==> src/rtl/cpu_dbg_pkg.sv <==
// Shared encodings for the debug-panel execution controller.
package cpu_dbg_pkg;

    localparam int unsigned PC_W_DEF = 32;

    typedef enum logic [1:0] {
        S_IDLE = 2'b00,
        S_RUN  = 2'b01,
        S_STEP = 2'b10,
        S_HALT = 2'b11
    } exec_state_t;

endpackage

==> src/rtl/cpu_exec_ctrl_sync_edge.sv <==
// Two-flop synchroniser for a raw panel input, plus a rising-edge detector
// on the synchronised level.
module sync_edge (
    input  logic clk,
    input  logic rst,
    input  logic d,
    output logic level,
    output logic rise
);

    logic s1, s2, s3;

    always_ff @(posedge clk or negedge rst) begin
        if (!rst) begin
            s1 <= 1'b0;
            s2 <= 1'b0;
            s3 <= 1'b0;
        end else begin
            s1 <= d;
            s2 <= s1;
            s3 <= s2;
        end
    end

    assign level = s2;
    assign rise  = s2 & ~s3;

endmodule

==> src/rtl/cpu_exec_ctrl.sv <==
// Execution sequencer between the debug panel and the CPU: free run, N-cycle
// step, or halt on breakpoint / CPU halt request, with a saturating cycle count.
module cpu_exec_ctrl
    import cpu_dbg_pkg::*;
#(
    parameter int unsigned PC_W  = PC_W_DEF,
    parameter int unsigned CNT_W = 8,
    parameter int unsigned CYC_W = 32
) (
    input  logic             clk,
    input  logic             rst,
    input  logic             run,
    input  logic             step,
    input  logic [CNT_W-1:0] step_num,
    input  logic             bp_en,
    input  logic [PC_W-1:0]  bp_addr,
    input  logic [PC_W-1:0]  pc,
    input  logic             halt_req,
    output logic             cpu_ce,
    output logic [1:0]       state,
    output logic             bp_hit,
    output logic [CYC_W-1:0] cycle_cnt
);

    logic             run_lv, run_re, step_p, step_lvl_unused;
    exec_state_t      state_q, state_d;
    logic [CNT_W-1:0] remaining;
    logic             skip, ce_q;
    logic             bp_match, stop, entry, load_step, set_bp;

    sync_edge u_run_sync (
        .clk   (clk),
        .rst   (rst),
        .d     (run),
        .level (run_lv),
        .rise  (run_re)
    );

    sync_edge u_step_sync (
        .clk   (clk),
        .rst   (rst),
        .d     (step),
        .level (step_lvl_unused),
        .rise  (step_p)
    );

    assign bp_match = bp_en & (pc == bp_addr) & ~skip;
    assign stop     = bp_match | halt_req;
    // The registered enable is masked by the live stop condition so the
    // instruction at a matching PC is never fetched.
    assign cpu_ce   = ce_q & ~stop;
    assign state    = state_q;

    always_comb begin
        state_d   = state_q;
        load_step = 1'b0;
        set_bp    = 1'b0;
        case (state_q)
            S_IDLE, S_HALT: begin
                if (run_re) begin
                    state_d = S_RUN;
                end else if (step_p) begin
                    state_d   = S_STEP;
                    load_step = 1'b1;
                end
            end
            S_RUN: begin
                if (stop) begin
                    state_d = S_HALT;
                    set_bp  = bp_match;
                end else if (!run_lv) begin
                    state_d = S_IDLE;
                end
            end
            S_STEP: begin
                if (stop) begin
                    state_d = S_HALT;
                    set_bp  = bp_match;
                end else if (remaining <= CNT_W'(1)) begin
                    state_d = S_IDLE;
                end
            end
            default: state_d = S_IDLE;
        endcase
    end

    assign entry = ((state_q == S_IDLE) || (state_q == S_HALT)) &&
                   ((state_d == S_RUN)  || (state_d == S_STEP));

    always_ff @(posedge clk or negedge rst) begin
        if (!rst) begin
            state_q   <= S_IDLE;
            ce_q      <= 1'b0;
            skip      <= 1'b0;
            bp_hit    <= 1'b0;
            remaining <= '0;
            cycle_cnt <= '0;
        end else begin
            state_q <= state_d;
            ce_q    <= (state_d == S_RUN) || (state_d == S_STEP);
            skip    <= entry;

            if (set_bp)
                bp_hit <= 1'b1;
            else if (entry && (state_d == S_RUN))
                bp_hit <= 1'b0;

            if (load_step)
                remaining <= (step_num == '0) ? CNT_W'(1) : step_num;
            else if (state_q == S_STEP)
                remaining <= stop ? '0 : remaining - CNT_W'(1);

            if (cpu_ce && (cycle_cnt != '1))
                cycle_cnt <= cycle_cnt + CYC_W'(1);
        end
    end

endmodule

==> config.mk <==
export PLATFORM = asap7
export DESIGN_NAME = cpu_exec_ctrl
export DESIGN_NICKNAME = d
export VERILOG_FILES = /design/src/rtl/cpu_dbg_pkg.sv /design/src/rtl/cpu_exec_ctrl_sync_edge.sv /design/src/rtl/cpu_exec_ctrl.sv
export SDC_FILE = /design/constraint.sdc
export NUM_CORES = 1
export LEC_CHECK = 0
export BUFFER_PORTS_ARGS = -buffer_cell BUFx2_ASAP7_75t_R
export CAP_MARGIN = 10
export CORE_ASPECT_RATIO = 1.5
export CORE_MARGIN = 1.2
export CORE_UTILIZATION = 49
export CORNER = BC
export CTS_BUF_LIST = BUFx4_ASAP7_75t_R BUFx8_ASAP7_75t_R
export DETAILED_ROUTE_END_ITERATION = 8
export GPL_TIMING_DRIVEN = 0
export MAX_ROUTING_LAYER = M5
export PLACE_DENSITY = 0.8
export SETUP_SLACK_MARGIN = 2.0
export SLEW_MARGIN = 10
export SYNTH_ARGS = -nofsm -noshare
export SYNTH_HDL_FRONTEND = slang
export SYNTH_SLANG_ARGS = --single-unit
export TNS_END_PERCENT = 1
==> constraint.sdc <==
# times in ps, capacitances in fF
create_clock -name clk -period 235 [get_ports clk]
set_input_delay 11.75 -clock clk [delete_from_list [all_inputs] [get_ports clk]]
set_output_delay 11.75 -clock clk [all_outputs]
set_load 1 [all_outputs]
==> results of run 1 <==
## per-layer routing
metal / up-vias / global-route usage / part of all wire
M7: - / - / 0
M6: 0 / - / 0
M5: 0 / 0.0400 / 0.064
M4: 68 / 0.0279 / 0.093
M3: 257 / 0.193 / 0.53
M2: 1952 / 0.165 / 0.32
M1: 1408 / - / -
## critical path, stage by stage (launching register included)
cell and delay [ps]:
DFFASRHQNx1 53, OR3x1 28, OR3x1 27, OR4x1 30, OA21x2 18, OA211x2 33
BUFx6f 19, AND3x2 18, XNOR2x1 9
## where the power goes
part / internal [mW] / switching [mW] / total [mW]
logic: 0.352 / 0.301 / 0.653
clock network: 0.0588 / 0.109 / 0.168
registers: 0.386 / 0.0573 / 0.443
total: 0.797 / 0.467 / 1.26
## final timing paths
path	start	end
setup / recovery	cycle_cnt[15]	cycle_cnt[24]
hold / removal	rst	skip
setup reg to reg	cycle_cnt[15]	cycle_cnt[24]
hold reg to reg	u_run_sync.s1	u_run_sync.level
max in group asynchronous	rst	cycle_cnt[16]
min in group clk	step_num[5]	remaining[5]
## metrics by stage
stage | utilization | cell area, sq um | cells
floorplan | - | 48.8 | 371
detailed placement | 0.650 | 59.5 | 570
global placement | 0.650 | 59.5 | 570
global route | 0.696 | 63.7 | 619
CTS | 0.694 | 63.5 | 617
finish | 0.696 | 63.7 | 619
## area by class of cell
class                           count  area (sq um)  area share
Multi-Input combinational cell    192          23.3       0.365
Sequential cell                    51          19.3       0.304
Timing Repair Buffer              154          11.6       0.182
Inverter                           69          3.02      0.0474
Tap cell                           86          2.51      0.0394
Tie cell                           51          2.23      0.0350
Buffer                              8          1.01      0.0158
Clock buffer                        5         0.510     0.00801
Clock inverter                      3         0.233     0.00366
## kinds of logic after synthesis
kind of cell	after synthesis
AOI/OAI and AO/OA	57
xor gates and xnor gates	47
buffers and inverters	77
DFF	51
other	1
and+or+nand+nor	88
## placed cells by master (no fill, tap or decap), types with 2 or more instances in the layout
master and n:
AND3x2 7, NOR2x1 15, XNOR2x1 20, OR2x2 5, OA21x2 7, AO22x1 3, NAND2x1 6, AO21x1 13
AND5x1 2, OAI22x1 3, AND4x1 11, INVx1 69, OAI21x1 3, BUFx4 5, OR5x1 3, AOI21x1 9
XNOR2x2 7, AO222x2 3, XOR2x2 20, BUFx3 19, AND3x1 11, AND2x2 6, AND2x4 2, OA22x2 3
AOI211x1 2, OR4x1 15, DFFASRHQNx1 51, BUFx6f 4, OA211x2 8, OR3x1 3, BUFx2 138, TIEHIx1 51
## what timing repair did
item                                   CTS  global route
endpoints found under the hold margin    9             5
resized for setup                        4             1
setup buffers                           17             0
pin swaps                               13             4
cloned                                   2             0
hold buffers                            20             2
setup endpoints to repair               32            33
==> results.cfg, run 1 <==
[clock_network]
numCtsBuffers = 5
clockBufferDepth = 2
cts_tree = built
path_clk_slew_ps = 23
cts_max_level = 2
clock_sinks = 51
clk_latency_ps = 45
root_buffer = BUFx4

[critical_path]
r2r_cells = 8
start_kind = flop
required_ps = 266
cp.arrival_ps = 284
critPathMaxFanout = 6
critPathKind = reg -> reg
critPathCaptureType = flop
ff2ff_setup_slack_ps = -18

[placement]
dp_hpwl_um = 829
place.gp.congestion = 0.630
pre_cts_ws_ps = -33.0
port_buffers = 113

[routing]
wl_m3_um = 560
wl_m4_um = 99
first_pass_iters = 4
routed_via_density = 5.95
wl_m2_um = 337
detail_route.wl_per_cell_um = 1.72
final_antenna_net_count = 0
vias = 3685
drt_iter0_markers = 45
drt_wl_total_mm = 1.07
drc = 0

[timing]
fin_crit_ps = 253
setup_viol = 32
period_share = 1.08
tightest_slew_ps = 197
max_freq_mhz = 3950
skew_ps = 4.21
setup_tns_ps = -511
finalMaxSlewViolations = 0
hold_viol_final = 0
hold_slack_ps = 0.915
rsz0062_at_grt = yes
slew-limit-headroom = 0.383
fin_ws_ps = -18.5

[status]
status = complete, but fails checks
violations = setup timing

[cells_and_area]
largest_reg_flops = 32
final_layout_size_suffix_gt1_frac = 0.452
nets = 610
areaGrowthSynthToFinish_pct = 37.5
largest_register = cycle_cnt
final.fill_count = 500
diodes = 0

[min_path]
hp-class = in -> async

[floorplanning]
ios = 114
std_cell_rows = 43
dieArea_sq_um = 148
die_w_um = 10.3
chipHeight_um = 14.3
core_area_sq_um = 91.5
start_util = 0.506

[grt]
grt_pass1_vias = 3655
grt_overflow = 0
grt_pass1_wl_mm = 1.72
grt_usage = 0.114
grt_max_degree = 52

[logic_synthesis]
synth_comb_area_leader = simple AND/OR/NAND/NOR gates
synth_flop_cell = DFFASRHQNx1
synth_commonest_cells = INVx1 (69), DFFASRHQNx1 (51), XNOR2x1 (20), XOR2x2 (20)
yosys.area_share.simple = 0.181
yosysWarnings = 1
yosysMostFrequentCell = INVx1
synth_compound_area_frac = 0.146
ys_types = 36
avgSynthCellArea_sq_um = 0.144
async_flop_share = 1.00
ys_top_cells_by_area = DFFASRHQNx1 (42%), XNOR2x1 (7.6%), XOR2x2 (6.9%)
ys_ff_latch = 51
synth_top_cell_by_area = DFFASRHQNx1
synth_area_sq_um = 46.3
synth_top_area_share = 0.418
yosysSeqAreaShare = 0.418
synthAdderAreaFrac = 0
synth_xor_area_frac = 0.169
synth_cells = 321

[power_and_ir_drop]
leakagePower_nw = 36.8
irDropWorstVdd_uv = 6940
power_mw = 1.26
p_per_area_nw_per_um2 = 19900

[flow_run]
max_cap_violations = 0
No activity file was read; power rests on OpenSTA's default activity.
==> run 2: changes to the inputs <==
--- a/config.mk
+++ b/config.mk
@@ -16,7 +16,6 @@
 export GPL_TIMING_DRIVEN = 0
 export MAX_ROUTING_LAYER = M5
 export PLACE_DENSITY = 0.8
-export SETUP_SLACK_MARGIN = 2.0
 export SLEW_MARGIN = 10
 export SYNTH_ARGS = -nofsm -noshare
 export SYNTH_HDL_FRONTEND = slang
==> results.cfg, run 2 (same netlist as run 1, synthesis figures left out) <==
[timing]
max_freq_mhz = 3950
hold_viol_final = 0
rsz0062_at_grt = yes
fin_crit_ps = 253
fin_ws_ps = -18.5
period_share = 1.08
setup_tns_ps = -511
finalMaxSlewViolations = 0
skew_ps = 4.21
tightest_slew_ps = 197
setup_viol = 32
slew-limit-headroom = 0.383

[power_and_ir_drop]
internal_power_uw = 797
p_seq_frac = 0.350
p_sw_uw = 467
combPwrFrac = 0.517
switching_share = 0.370
irDropWorstVdd_uv = 6940
pwr-share-clk = 0.133
p_per_area_nw_per_um2 = 19900
leakagePower_nw = 36.8

[clock_network]
root_buffer = BUFx4
path_clk_slew_ps = 23
clock_sinks = 51
clockBufferDepth = 2
cts_max_level = 2
numCtsBuffers = 5
cts_tree = built
clk_latency_ps = 45

[placement]
port_buffers = 113
dp_hpwl_um = 829
place.gp.congestion = 0.630
postPlaceCellArea_sq_um = 59.5

[cells_and_area]
final_core_util = 0.695
final_layout_size_suffix_gt1_frac = 0.452
areaGrowthSynthToFinish_pct = 37.5
nets = 610
final_area_sq_um = 63.7
largest_register = cycle_cnt
diodes = 0
mostFrequentLayoutCells = BUFx2 (139), INVx1 (69), DFFASRHQNx1 (51), TIEHIx1 (51)
largest_reg_flops = 32
final_common_cell = BUFx2

[grt]
grt_usage = 0.114
grt_overflow = 0
grt_pass1_vias = 3655
grt_pass1_wl_mm = 1.72
grt_max_degree = 52

[min_path]
hp-class = in -> async

[floorplanning]
ios = 114
start_util = 0.506
die_w_um = 10.3
dieArea_sq_um = 148
std_cell_rows = 43
core_area_sq_um = 91.5
chipHeight_um = 14.3

[routing]
first_pass_iters = 4
drc = 0
drt_iter0_markers = 45
detail_route.wl_per_cell_um = 1.72
vias = 3685
drt_wl_total_mm = 1.07
final_antenna_net_count = 0
routed_via_density = 5.95

[critical_path]
crit_family = simple AND/OR/NAND/NOR gates
required_ps = 266
cp_common_cell = OR3x1
path_buf_inv = 1
critPathMaxFanout = 6
max_stage_delay_ps = 53
critPathKind = reg -> reg
start_kind = flop
r2r-end = cycle_cnt[24]
ff2ff_setup_slack_ps = -18
cp.arrival_ps = 284
r2r_cells = 8
crit_chain = OR3x1 -> OR3x1 -> OR4x1 -> OA21x2 -> OA211x2 -> BUFx6f -> AND3x2 -> XNOR2x1
timing.rr.start = cycle_cnt[15]
critPathCaptureType = flop
cpMaxStageDelayCell = DFFASRHQNx1

[status]
violations = setup timing
status = complete, but fails checks

[flow_run]
max_cap_violations = 0
-- run 2: cell types whose count changed in the layout (fill, tap and decap cells not counted) --
cell and delta:
BUFx2 +1, BUFx3 -1
-- run 2: worst max path at each step --
stage / endpoint / cells past startpoint / from
after global routing: cycle_cnt[7] / 9 / cycle_cnt[1]
after detailed placement: cycle_cnt[7] / 9 / cycle_cnt[10]
after CTS: cycle_cnt[5] / 8 / cycle_cnt[1]
after global placement: cycle_cnt[13] / 9 / cycle_cnt[0]
after floorplan: cycle_cnt[5] / 8 / cycle_cnt[10]
final: cycle_cnt[24] / 8 / cycle_cnt[15]
-- run 2: cell type report --
cell class,instances,area [sq um]
clock inverters,3,0.233
tie cells,51,2.23
flip-flops and latches,51,19.3
inverters,69,3.02
repair buffers,154,11.6
plain buffers,8,0.991
fillers,501,27.9
multi-input cells,192,23.3
clock buffers,5,0.510
well taps,86,2.51
-- run 2: metrics by stage --
stage / setup WS, ps / cells / hold WS, ps / power, mW
2_1_floorplan: -14.4 / 371 / -5.15 / 0.919
3_3_place_gp: -34.1 / 570 / 12.9 / 1.04
3_5_place_dp: -33.0 / 570 / 13.0 / 1.05
4_1_cts: -16.6 / 617 / 0.0551 / 1.27
5_1_grt: -23.7 / 619 / 1.24 / 1.31
6_report: -18.5 / 619 / 0.915 / 1.26
-- run 2: timing repair --
item / in CTS / in global routing
endpoints found under the setup margin: 32 / 32
hold buffers: 20 / 2
gates resized for setup: 4 / 0
cloned: 2 / 0
endpoints found under the hold margin: 9 / 5
setup buffers: 17 / 0
pin swaps: 13 / 4
-- run 2: power groups by stage --
stage          combinational, mW  sequential [mW]  clock, mW
2_1_floorplan              0.462            0.458          0
3_3_place_gp               0.576            0.466          0
3_5_place_dp               0.580            0.468          0
4_1_cts                    0.653            0.443      0.170
5_1_grt                    0.681            0.447      0.180
6_report                   0.653            0.443      0.168
-- run 2: worst reg2reg max path: stages, from the launching register on --
cell,delay [ps]
DFFASRHQNx1,53
OR3x1,28
OR3x1,27
OR4x1,30
OA21x2,18
OA211x2,33
BUFx6f,20
AND3x2,21
XNOR2x1,9
-- run 2: routing by layer --
metal	wire length, um	global-route usage	vias to the layer above
M7	0	-	-
M6	0	-	0
M5	68	0.0400	0
M4	99	0.0279	68
M3	560	0.193	257
M2	337	0.165	1952
M1	-	-	1408
==> run 3: changes to the inputs <==
--- a/config.mk
+++ b/config.mk
@@ -16,6 +16,7 @@
 export GPL_TIMING_DRIVEN = 0
 export MAX_ROUTING_LAYER = M5
 export PLACE_DENSITY = 0.8
+export REMOVE_ABC_BUFFERS = 1
 export SLEW_MARGIN = 10
 export SYNTH_ARGS = -nofsm -noshare
 export SYNTH_HDL_FRONTEND = slang
==> results.cfg, run 3 (same netlist as run 1, synthesis figures left out) <==
[clock_network]
path_clk_slew_ps = 19
numCtsBuffers = 5
clockBufferDepth = 2
clock_sinks = 51
root_buffer = BUFx4
cts_tree = built
cts_max_level = 2
clk_latency_ps = 43

[critical_path]
cpMaxStageDelayCell = DFFASRHQNx1
max_stage_delay_ps = 45
critPathMaxFanout = 8
cp.arrival_ps = 282
critPathCaptureType = flop
required_ps = 266
critPathKind = reg -> reg
cp_common_cell = OR4x1
start_kind = flop
path_buf_inv = 0
crit_family = simple AND/OR/NAND/NOR gates
cp_num_cells = 7
crit_chain = OR4x1 -> OR4x1 -> OR4x1 -> OA21x2 -> OA211x2 -> AND4x1 -> XNOR2x2
r2r_cells = 7

[placement]
place.gp.congestion = 0.618
port_buffers = 113
postPlaceCellArea_sq_um = 58.3
dpl.cell_count = 562
dp_hpwl_um = 790

[grt]
grt_usage = 0.112
grt_pass1_wl_mm = 1.68
grt_overflow = 0
grt_pass1_vias = 3664
grt_max_degree = 52

[flow_run]
max_cap_violations = 0

[routing]
drc = 0
routed_via_density = 6.00
first_pass_iters = 3
detail_route.wl_per_cell_um = 1.70
final_antenna_net_count = 0
drt_iter0_markers = 83
drt_wl_total_mm = 1.05
vias = 3691

[power_and_ir_drop]
power_mw = 1.27
p_per_area_nw_per_um2 = 20200
irDropWorstVdd_uv = 6680
leakagePower_nw = 36.0

[floorplanning]
die_w_um = 10.3
ios = 114
chipHeight_um = 14.3
start_util = 0.506
core_area_sq_um = 91.5
dieArea_sq_um = 148
std_cell_rows = 43

[timing]
slew-limit-headroom = 0.494
finalMaxSlewViolations = 0
hold_viol_final = 0
max_freq_mhz = 3980
period_share = 1.07
setup_tns_ps = -263
tightest_slew_ps = 162
fin_crit_ps = 251
fin_ws_ps = -16.4
setup_viol = 32
skew_ps = 2.44
rsz0062_at_grt = yes

[status]
violations = setup timing
status = complete, but fails checks

[cells_and_area]
areaGrowthSynthToFinish_pct = 36.0
largest_reg_flops = 32
largest_register = cycle_cnt
final_layout_size_suffix_gt1_frac = 0.442
instances_no_fill = 615
diodes = 0
nets = 606
final_area_sq_um = 63.0
final_common_cell = BUFx2
mostFrequentLayoutCells = BUFx2 (134), INVx1 (69), DFFASRHQNx1 (51), TIEHIx1 (51), BUFx3 (22)

[min_path]
hp-class = in -> reg
hold_depth = 4
run 3: worst min-delay path, stage by stage:
cell and delay (ps):
BUFx2 10, BUFx2 12, BUFx2 12, BUFx2 12
run 3: timing repair:
| action | 4_1_cts | 5_1_grt |
|---|---|---|
| pin swaps | 21 | 1 |
| gates cloned | 2 | 0 |
| hold buffers | 19 | 2 |
| gates resized for setup | 1 | 1 |
| setup buffers | 22 | 0 |
| setup endpoints to repair | 32 | 32 |
| hold endpoints to repair | 9 | 4 |
run 3: area by class of cell:
cell class | instances | area, sq um
clock buffers | 8 | 0.962
fillers | 502 | 28.6
repair buffers | 156 | 11.7
well taps | 86 | 2.51
multi-input cells | 194 | 23.2
inverters | 69 | 3.02
flip-flops and latches | 51 | 19.3
tie cells | 51 | 2.23
run 3: final timing paths:
kind / from / endpoint / slack, ps
max in group asynchronous: rst / cycle_cnt[2] / 195
hold reg to reg: u_run_sync.s1 / u_run_sync.level / 29
setup reg to reg: cycle_cnt[3] / cycle_cnt[14] / -16
setup / recovery: cycle_cnt[3] / cycle_cnt[14] / -16
hold / removal: step / u_step_sync.s1 / 2
min in group asynchronous: rst / remaining[4] / 10
run 3: where the power goes:
part	internal, mW	total, mW	switching [mW]
logic	0.335	0.623	0.288
clock network	0.0994	0.198	0.0985
registers	0.386	0.449	0.0631
run 3: routing by layer:
metal | routed length (um) | global-route usage | up-vias
M7 | 0 | - | -
M6 | 0 | - | 0
M5 | 48 | 0.0320 | 0
M4 | 96 | 0.0239 | 50
M3 | 540 | 0.184 | 232
M2 | 362 | 0.176 | 2000
M1 | - | - | 1409
run 3: stage by stage:
step | util | hold slack, ps | worst slack [ps]
3_3_place_gp | 0.637 | 13.0 | -70.9
3_5_place_dp | 0.637 | 12.9 | -73.7
6_report | 0.688 | 1.65 | -16.4
5_1_grt | 0.688 | 0.612 | -21.6
2_1_floorplan | - | -5.15 | -49.9
4_1_cts | 0.686 | 0.355 | -16.7
